File: src/rtl/parity_uart_rx.sv
`default_nettype none
// ============================================================================
// Module      : parity_uart_rx
// Description : UART receiver. Frame is start(0), DATA_BITS data bits LSB
//               first, one even-parity bit and one stop(1). The line is
//               double-flop synchronized. A stop bit sampled low raises
//               frame_err and holds the receiver until the line returns high.
// Revision    : 1.0 - initial release
// ============================================================================
module parity_uart_rx #(
    parameter int CLKS_PER_BIT = 16,
    parameter int DATA_BITS    = 8
) (
    input  logic                 clk,
    input  logic                 rst_n,
    input  logic                 rx,
    output logic [DATA_BITS-1:0] data,
    output logic                 valid,
    output logic                 parity_err,
    output logic                 frame_err,
    output logic                 busy
);

    localparam int CW = (CLKS_PER_BIT > 1) ? $clog2(CLKS_PER_BIT) : 1;
    localparam int BW = (DATA_BITS > 1) ? $clog2(DATA_BITS) : 1;
    localparam logic [CW-1:0] HALF_M1  = CW'(CLKS_PER_BIT / 2 - 1);
    localparam logic [CW-1:0] FULL_M1  = CW'(CLKS_PER_BIT - 1);
    localparam logic [BW-1:0] LAST_BIT = BW'(DATA_BITS - 1);

    typedef enum logic [2:0] {
        IDLE       = 3'd0,
        START      = 3'd1,
        DATA       = 3'd2,
        PARITY     = 3'd3,
        STOP       = 3'd4,
        BREAK_WAIT = 3'd5
    } state_t;

    state_t               state;
    state_t               state_next;
    logic                 sync1;
    logic                 sync2;
    logic                 rx_prev;
    logic                 fall;
    logic                 sample;
    logic [CW-1:0]        cnt;
    logic [BW-1:0]        bit_cnt;
    logic [DATA_BITS-1:0] shreg;
    logic                 par_bad;

    // Two-flop synchronizer plus one delayed copy for falling-edge detection;
    // all three sit at the idle level (1) out of reset.
    always_ff @(posedge clk or negedge rst_n) begin
        if (!rst_n) begin
            sync1   <= 1'b1;
            sync2   <= 1'b1;
            rx_prev <= 1'b1;
        end else begin
            sync1   <= rx;
            sync2   <= sync1;
            rx_prev <= sync2;
        end
    end

    assign fall = rx_prev & ~sync2;
    assign busy = (state != IDLE);

    // Sample strobe: half a bit into the start bit, then every full bit period.
    always_comb begin
        sample = 1'b0;
        case (state)
            START:              sample = (cnt == HALF_M1);
            DATA, PARITY, STOP: sample = (cnt == FULL_M1);
            default:            sample = 1'b0;
        endcase
    end

    // State register.
    always_ff @(posedge clk or negedge rst_n) begin
        if (!rst_n) begin
            state <= IDLE;
        end else begin
            state <= state_next;
        end
    end

    // Next-state logic; line edges outside IDLE are ignored, only sample points matter.
    always_comb begin
        state_next = state;
        case (state)
            IDLE:       if (fall) state_next = START;
            START:      if (sample) state_next = sync2 ? IDLE : DATA;
            DATA:       if (sample && (bit_cnt == LAST_BIT)) state_next = PARITY;
            PARITY:     if (sample) state_next = STOP;
            STOP:       if (sample) state_next = sync2 ? IDLE : BREAK_WAIT;
            BREAK_WAIT: if (sync2) state_next = IDLE;
            default:    state_next = IDLE;
        endcase
    end

    // Bit-period and data-bit counters; both held at zero while waiting for a start.
    always_ff @(posedge clk or negedge rst_n) begin
        if (!rst_n) begin
            cnt     <= '0;
            bit_cnt <= '0;
        end else if ((state == IDLE) || (state == BREAK_WAIT)) begin
            cnt     <= '0;
            bit_cnt <= '0;
        end else begin
            cnt <= sample ? '0 : cnt + CW'(1);
            if ((state == DATA) && sample) begin
                bit_cnt <= bit_cnt + BW'(1);
            end
        end
    end

    // Datapath: shift in data bits, evaluate parity, publish the frame at the stop sample.
    always_ff @(posedge clk or negedge rst_n) begin
        if (!rst_n) begin
            shreg      <= '0;
            par_bad    <= 1'b0;
            data       <= '0;
            valid      <= 1'b0;
            parity_err <= 1'b0;
            frame_err  <= 1'b0;
        end else begin
            valid <= 1'b0;
            if ((state == DATA) && sample) begin
                shreg <= {sync2, shreg[DATA_BITS-1:1]};
            end
            if ((state == PARITY) && sample) begin
                par_bad <= (^shreg) ^ sync2;
            end
            if ((state == STOP) && sample) begin
                valid      <= 1'b1;
                data       <= shreg;
                parity_err <= par_bad;
                frame_err  <= ~sync2;
            end
        end
    end

endmodule
`default_nettype wire

File: config.mk
export PLATFORM = asap7
export DESIGN_NAME = parity_uart_rx
export DESIGN_NICKNAME = d
export VERILOG_FILES = /design/src/rtl/parity_uart_rx.sv
export SDC_FILE = /design/constraint.sdc
export NUM_CORES = 1
export LEC_CHECK = 0
export BUFFER_PORTS_ARGS = -buffer_cell BUFx2_ASAP7_75t_R
export CORE_MARGIN = 1
export CORE_UTILIZATION = 55
export CORNER = TC
export CTS_CLUSTER_DIAMETER = 15
export CTS_CLUSTER_SIZE = 16
export DETAILED_ROUTE_END_ITERATION = 8
export HOLD_SLACK_MARGIN = 6.0
export PLACE_DENSITY = 0.85
export SLEW_MARGIN = 15
export SYNTH_ARGS = -nofsm -noshare
export SYNTH_HDL_FRONTEND = slang
export SYNTH_SLANG_ARGS = --single-unit
File: constraint.sdc
# times in ps, capacitances in fF
create_clock -name clk -period 650 [get_ports clk]
set_input_delay 97.5 -clock clk [delete_from_list [all_inputs] [get_ports clk]]
set_output_delay 97.5 -clock clk [all_outputs]
set_load 10 [all_outputs]
==> results of run 1 <==
-- cells in the mapped netlist (all sizes together) --
library cell / number
DFFASRHQN: 33
BUF: 6
OA211: 2
NAND2: 21
AND2: 9
AO31: 1
NAND3: 2
INV: 28
XNOR2: 8
OR3: 7
XOR2: 3
AND4: 1
OR4: 4
AND3: 6
TIEHI: 1
OA21: 19
AO21: 6
OAI21: 4
-- worst reg2reg max path: stages, from the launching register on --
cell and delay, ps:
DFFASRHQNx1 81, OR4x1 59, OR3x1 90, OR3x1 51
XOR2x2 37, AND2x4 18
-- layout by cell type, fill, tap and decap left out --
cell type	count
INVx1	27
INVx3	1
XNOR2x2	8
OAI21x1	4
BUFx2	20
AND3x1	6
AND4x1	1
XOR2x2	3
AO21x1	6
NAND3x1	2
AO31x2	1
OR3x1	7
BUFx8	1
AND2x4	1
AND2x2	8
OR4x1	4
TIEHIx1	33
INVx2	1
NAND2x1	21
OA211x2	2
DFFASRHQNx1	33
OA21x2	19
-- layer usage --
| metal | track usage, % | vias up | part of all wire, % |
|---|---|---|---|
| M1 | - | 568 | - |
| M2 | 13.0 | 750 | 42 |
| M3 | 10.5 | 53 | 47 |
| M4 | 2.07 | 13 | 6.9 |
| M5 | 2.96 | 0 | 3.4 |
| M6 | 0 | 0 | 0 |
| M7 | 0 | - | 0 |
-- registers in the layout, summed over array words and instances, names as in the netlist --
signal      flops
frame_err       1
shreg           8
data            8
sync1           1
sync2           1
rx_prev         1
state           3
parity_err      1
bit_cnt         3
cnt             4
valid           1
par_bad         1
-- worst paths after layout --
check                           slack [ps]  cells past startpoint                      to        startpoint
worst min register to register          48                      1         sync2$_DFF_PN1_   sync1$_DFF_PN1_
worst max register to register         300                      5  bit_cnt[2]$_DFFE_PN0P_  cnt[0]$_DFF_PN0_
min in group asynchronous               66                      1     data[3]$_DFFE_PN0P_             rst_n
worst max-delay path                   300                      5  bit_cnt[2]$_DFFE_PN0P_  cnt[0]$_DFF_PN0_
worst min-delay path                    44                      1         sync1$_DFF_PN1_                rx
max in group asynchronous              513                      1       rx_prev$_DFF_PN1_             rst_n
-- where the power goes --
group / switching (mW) / internal (mW)
registers: 0.0155 / 0.0588
logic: 0.0341 / 0.0498
clock network: 0.0196 / 0.0151
-- kinds of logic (layout without fill, tap and decap cells) --
kind of cell	count (synthesis)	count (layout)	synth area share, %
other cells	1	33	0.181
simple gates	50	50	19.3
flops	33	33	51.8
xor+xnor	11	11	7.31
buf+inv	34	50	7.37
compound gates	32	32	14.1
-- through the flow --
step / util (%) / std cells / hold WS, ps
finish: 65.8 / 257 / 43.5
global route: 65.8 / 257 / 38.1
CTS: 65.8 / 257 / 41.1
detailed placement: 64.2 / 249 / 49.1
global placement: 64.2 / 249 / 46.9
floorplan: - / 193 / 46.6
-- area by class of cell --
cell class	count	area [µm²]
multi-input combinational	93	9.81
clock inverter	1	0.0729
clock buffer	7	0.612
tap	48	1.40
sequential	33	12.5
fill	236	14.6
inverter	28	1.24
timing repair buffer	14	1.02
tie	33	1.44
==> impl_metrics.tcl, run 1 <==
set metrics [dict create \
    status "completed" \
    first_pass_iters 2 \
    worstSetupPathType "flop to flop" \
    htree_levels 2 \
    ir_worst_vdd_mv 1.81 \
    die_w_um 8.63 \
    crit_top_cell "OR3x1" \
    clkTransAtPathRegs_ps 30 \
    rsz0062_at_grt "no" \
    maxSlewHeadroom_pct 50.5 \
    ys_top_cells_by_area "DFFASRHQNx1, OA21x2, NAND2x1" \
    syn_to_final_growth_pct 16.4 \
    ys_seq_area_share_pct 51.8 \
    place_hpwl_um 229 \
    tritoncts "done" \
    crit_fanout 19 \
    cts_hold_buf 0 \
    initialDrtViolationCount 18 \
    drive_above_1_share_pct 31.1 \
    cp_slowest_cell "OR3x1" \
    clkSinkCount 33 \
    place_area_um2 27.4 \
    fin_crit_sh_pct 53.9 \
    leakagePower_nw 19.9 \
    gp_congestion 0.482 \
    pin_count 15 \
    drtAntennaViolNets 0 \
    crit_arrival_ps 386 \
    vias 1384 \
    drc 0 \
    nNetsFinal 211 \
    core_um2 42.7 \
    hp-class "primary input to flop" \
    total_power_mw 0.193 \
    powerDensity_mw_per_mm2 6860 \
    fmax_mhz 2860 \
    crit_chain "OR4x1 -> OR3x1 -> OR3x1 -> XOR2x2 -> AND2x4" \
    die_h_um 8.63 \
    drv_slew 0 \
    yosysTopAreaCell "DFFASRHQNx1" \
    crit_buf_inv 0 \
    initial_core_util_pct 56.6 \
    netlist_area_um2 24.1 \
    cts-root-buf "BUFx2" \
    crit_path_max_incr_delay_ps 89 \
    setup_tns_ps 0 \
    ys_types 22 \
    tightest_slew_ps 158 \
    worst_slack_ps 300 \
    post_cts.repair.setup_buffers 0 \
    numPortBuffers 14 \
    cp-end-kind "flop" \
    fin_crit_ps 350 \
    clk_latency_ps 51 \
    syn_avg_cell_area_um2 0.150 \
    grt_max_degree 34 \
    clk_path_buf_depth 2 \
    die_area_um2 74.4 \
    ys_ff_latch 33 \
    yosys.area.top_type_share_pct 51.8 \
    start_kind "flop" \
    wl_m3_um 149 \
    grt_pass1_vias 1316 \
    pre_cts_ws_ps 306 \
    diodes 0 \
    setup_viol_count_final 0 \
    final_design_area_no_fill_um2 28.1 \
    std_cell_rows 24 \
    drt-m2-wl_um 135 \
    grt_pass1_wl_um 556 \
    cts_resized 0 \
    m4RoutedLength_um 22 \
    yosys_warnings 1 \
    cp.required_ps 686 \
    wl_um 319 \
    numCtsBuffers 5 \
    grtUsageTotal_pct 5.76 \
    crit_family "simple AND/OR/NAND/NOR gates" \
    hold_viol 0 \
    syn_inst 161 \
    drv_cap 0 \
    wl_per_cell_um 1.24 \
    grt-ovfl-total 0 \
    final.setup_skew_ps 4.86 \
    avgViaCountPerCell 5.39 \
]
(Power assumes the default switching activity.)
==> run 2: changes to the inputs <==
Settings changed: CORE_UTILIZATION 55 to 53.
Clock period 650 ps to 310 ps, I/O delays scaled along.
==> run 2 against run 1 <==
- via count grew 7.0%
- critical path type unchanged
- global-route usage grew 0.14 points
- wire length grew 5.6%
- highest routed layer unchanged
- power grew 120%
==> impl_metrics.tcl, run 2 (same netlist as run 1, synthesis figures left out) <==
set metrics [dict create \
    rr_startpoint "cnt[3]$_DFF_PN0_" \
    drtAntennaViolNets 0 \
    wl_um 337 \
    fin_crit_sh_pct 92.5 \
    rsz0062_at_grt "no" \
    drc 0 \
    drv_slew 0 \
    avgViaCountPerCell 5.59 \
    initialDrtViolationCount 52 \
    multi_input_area_um2 9.81 \
    tritoncts "done" \
    fin_crit_ps 287 \
    std_cell_rows 24 \
    total_power_mw 0.417 \
    grtUsageTotal_pct 5.90 \
    nNetsFinal 219 \
    syn_to_final_growth_pct 19.3 \
    top_regs "data (8), shreg (8), cnt (4)" \
    diodes 0 \
    core_um2 43.4 \
    first_pass_iters 2 \
    clkSinkCount 33 \
    crit_arrival_ps 323 \
    m4RoutedLength_um 29 \
    cts-root-buf "BUFx2" \
    regArea_um2 12.5 \
    hold_viol 0 \
    grt_pass1_wl_um 581 \
    drive_above_1_share_pct 33.6 \
    worstSetupPathType "flop to flop" \
    clk_latency_ps 52 \
    crit_buf_inv 1 \
    place_area_um2 27.9 \
    grt_max_degree 34 \
    cp_slowest_cell "DFFASRHQNx1" \
    rr_worst_depth 5 \
    crit_family "simple AND/OR/NAND/NOR gates" \
    reg2reg_slack_ps 23 \
    nFillCells 231 \
    final.setup_skew_ps 5.02 \
    crit_path_max_incr_delay_ps 76 \
    numPortBuffers 14 \
    status "completed" \
    crit_chain "OR4x1 -> OR3x1 -> BUFx3 -> XOR2x2 -> AND2x2" \
    numCtsBuffers 5 \
    grt-ovfl-total 0 \
    worst_slack_ps 23.4 \
    setup_viol_count_final 0 \
    pre_cts_ws_ps 28.8 \
    wl_m3_um 166 \
    fmax_mhz 3490 \
    final_design_area_no_fill_um2 28.8 \
    vias 1481 \
    post_cts.repair.setup_buffers 0 \
    drv_cap 0 \
    start_kind "flop" \
    hp-class "primary input to async pin" \
    cp.required_ps 347 \
    drt-m2-wl_um 130 \
    leakagePower_nw 21.0 \
    maxSlewHeadroom_pct 53.9 \
    powerDensity_mw_per_mm2 14500 \
    grt_pass1_vias 1341 \
    tightest_slew_ps 147 \
    setup_tns_ps 0 \
    clk_path_buf_depth 2 \
    die_w_um 8.75 \
    ir_worst_vdd_mv 4.92 \
    die_h_um 8.75 \
    layout_common_cells "DFFASRHQNx1, TIEHIx1, INVx1, NAND2x1, BUFx2" \
    wl_per_cell_um 1.27 \
    crit_fanout 18 \
    cp-end-kind "flop" \
    crit_start "cnt[3]$_DFF_PN0_" \
    dr.max_layer_used "M5" \
    reg2reg_to "bit_cnt[0]$_DFFE_PN0P_" \
    gp_congestion 0.481 \
    pin_count 15 \
    htree_levels 2 \
    clkTransAtPathRegs_ps 31 \
    place_hpwl_um 249 \
    initial_core_util_pct 55.6 \
    die_area_um2 76.5 \
]
## run 2: cell count changes in the layout (fill, tap and decap cells not counted)
cell	delta
INVx4	+1
BUFx3	+6
BUFx2	+1
## run 2: worst max-delay path by stage
stage | to | depth (start not counted)
2_1_floorplan | bit_cnt[2]$_DFFE_PN0P_ | 6
4_1_cts | bit_cnt[0]$_DFFE_PN0P_ | 5
3_5_place_dp | bit_cnt[0]$_DFFE_PN0P_ | 5
5_1_grt | bit_cnt[0]$_DFFE_PN0P_ | 5
3_3_place_gp | bit_cnt[0]$_DFFE_PN0P_ | 5
6_report | bit_cnt[0]$_DFFE_PN0P_ | 5
## run 2: power by group
| part | internal, mW | switching [mW] |
|---|---|---|
| combinational | 0.112 | 0.0802 |
| clock | 0.0300 | 0.0436 |
| sequential | 0.123 | 0.0279 |
## run 2: repair_timing
item	CTS	global route
gates resized for setup	0	0
endpoints found under the setup margin	0	0
hold buffers	2	0
hold endpoints to repair	1	0
## run 2: through the flow
stage | hold WS [ps] | utilization (%) | instances
5_1_grt | 14.2 | 66.4 | 265
2_1_floorplan | 19.8 | - | 193
4_1_cts | 15.5 | 66.4 | 265
3_5_place_dp | 47.6 | 64.4 | 255
6_report | 12.8 | 66.4 | 265
3_3_place_gp | 46.9 | 64.4 | 255
## run 2: area by class of cell
class	instances	area share, %
Multi-Input combinational cell	93	34.1
Inverter	28	4.30
Clock buffer	6	1.87
Timing Repair Buffer	22	5.87
Tie cell	33	5.01
Tap cell	48	4.86
Sequential cell	33	43.4
Clock inverter	2	0.557
## run 2: per-layer routing
| layer | GRT usage [%] | up-vias |
|---|---|---|
| M1 | - | 584 |
| M2 | 13.3 | 819 |
| M3 | 11.0 | 65 |
| M4 | 2.36 | 13 |
| M5 | 2.41 | 0 |
| M6 | 0 | 0 |
| M7 | 0 | - |
==> run 3: changes to the inputs <==
Clock period 310 ps to 245 ps, I/O delays scaled along.
==> run 3 against run 2 <==
- the flow now finishes with violations (setup timing)
- critical path depth grew 1
- clock skew shrank 0.23 ps
- largest power group unchanged
- worst setup slack got worse by 37 ps
- die area unchanged
- via count up 5.5%
- largest cell class unchanged
- combinational power rose by 51%
- clock power up 51%
- sequential power increased by 22%
- global-route usage rose by 0.88 points
- non-clock buffer count rose by 21
==> impl_metrics.tcl, run 3 (same netlist as run 1, synthesis figures left out) <==
set metrics [dict create \
    wl_per_cell_um 1.30 \
    fin_crit_sh_pct 106 \
    diodes 0 \
    grt_pass1_vias 1528 \
    timing.hold.ws_ps 12.2 \
    status "complete, but fails checks" \
    vias 1563 \
    final_design_area_no_fill_um2 31.7 \
    ir_worst_vdd_mv 4.72 \
    layout_common_cells "DFFASRHQNx1, TIEHIx1, INVx1, BUFx3, BUFx2" \
    wl_um 373 \
    nFillCells 213 \
    cp.required_ps 277 \
    final_core_util_pct 73.0 \
    die_area_um2 76.5 \
    rsz0062_at_grt "yes" \
    crit_start "cnt[0]$_DFF_PN0_" \
    clkSinkCount 33 \
    pin_count 15 \
    syn_to_final_growth_pct 31.2 \
    numCtsBuffers 5 \
    grt-ovfl-total 0 \
    maxSlewHeadroom_pct 61.4 \
    rr_startpoint "cnt[0]$_DFF_PN0_" \
    core_um2 43.4 \
    place_area_um2 29.6 \
    numPortBuffers 14 \
    fmax_mhz 3870 \
    clkTransAtPathRegs_ps 30 \
    endpoint "state[0]$_DFFE_PN0P_" \
    crit_fanout 5 \
    die_h_um 8.75 \
    dp_cells 269 \
    setup_viol_count_final 22 \
    grt_max_degree 28 \
    fin_crit_ps 259 \
    rr_worst_depth 6 \
    drv_cap 0 \
    grt_pass1_wl_um 664 \
    crit_arrival_ps 291 \
    gp_congestion 0.483 \
    initial_core_util_pct 55.6 \
    die_w_um 8.75 \
    reg2reg_slack_ps -14 \
    powerDensity_mw_per_mm2 18500 \
    drive_above_1_share_pct 43.3 \
    cp-end-kind "flop" \
    htree_levels 2 \
    violations "setup timing" \
    worst_slack_ps -13.5 \
    top_regs "data (8), shreg (8), cnt (4)" \
    finalNonFillerCells 286 \
    final.setup_skew_ps 4.79 \
    place_hpwl_um 275 \
    reg2reg_to "state[0]$_DFFE_PN0P_" \
    cts-root-buf "BUFx2" \
    tightest_slew_ps 124 \
    clk_latency_ps 51 \
    start_kind "flop" \
    drtAntennaViolNets 0 \
    clk_path_buf_depth 2 \
    setup_tns_ps -159 \
    drv_slew 0 \
    worstSetupPathType "flop to flop" \
    tritoncts "done" \
    avgViaCountPerCell 5.47 \
    hp-class "primary input to async pin" \
    drc 0 \
    first_pass_iters 3 \
    initialDrtViolationCount 21 \
    nNetsFinal 240 \
    leakagePower_nw 26.8 \
    std_cell_rows 24 \
    grtUsageTotal_pct 6.78 \
    hold_viol 0 \
]
-- run 3: cell count changes in the layout (fill, tap and decap cells not counted), moves of 2 or more --
cell	previous run	this run
NAND2x1	21	14
NAND2x2	0	7
BUFx3	6	23
BUFx10	0	2
BUFx6f	0	4
-- run 3: cell type report --
cell class / count / area (µm²) / share of cell area (%)
sequential: 33 / 12.5 / 39.5
clock buffer: 8 / 0.846 / 2.67
tap: 48 / 1.40 / 4.42
timing repair buffer: 43 / 3.76 / 11.9
multi-input combinational: 93 / 10.4 / 32.9
tie: 33 / 1.44 / 4.56
inverter: 28 / 1.30 / 4.10
-- run 3: stage by stage --
step	setup WS, ps	total power [mW]
final	-13.5	0.586
after global routing	-19.5	0.608
after CTS	-15.7	0.572
after detailed placement	-10.2	0.456
after global placement	-8.40	0.454
after floorplan	-46.0	0.404
-- run 3: worst min-delay path by stage --
| stage | endpoint | start | slack [ps] |
|---|---|---|---|
| after floorplan | rx_prev$_DFF_PN1_ | rst_n | 10 |
| after global placement | sync1$_DFF_PN1_ | rx | 42 |
| after detailed placement | sync1$_DFF_PN1_ | rx | 42 |
| after CTS | data[5]$_DFFE_PN0P_ | rst_n | 14 |
| after global routing | sync1$_DFF_PN1_ | rx | 9 |
| final | data[5]$_DFFE_PN0P_ | rst_n | 12 |
-- run 3: worst max-delay path: stages (launching register included) --
cell and delay (ps):
DFFASRHQNx1 65, OR4x1 52, BUFx3 28, OR4x1 33, AND3x1 17, OR3x1 30
OAI21x1 14
-- run 3: repair_timing --
action,CTS,global route
endpoints found under the hold margin,24,0
hold buffers,3,0
resized for setup,2,8
pin swaps,8,7
endpoints found under the setup margin,21,25
gates cloned,0,0
setup buffers,5,1
-- run 3: per-layer routing --
metal  GRT usage (%)  wire length, µm  vias up
M7                 0                0        -
M6                 0                0        0
M5              2.97               11        0
M4              2.14               27       11
M3              13.3              194       70
M2              14.9              140      857
M1                 -                -      625
-- run 3: where the power goes --
part	internal (mW)	leakage, nW	switching (mW)	total (mW)
Sequential	0.156	4.94	0.0284	0.184
Combinational	0.171	20.8	0.120	0.291
Clock	0.0587	1.02	0.0519	0.111
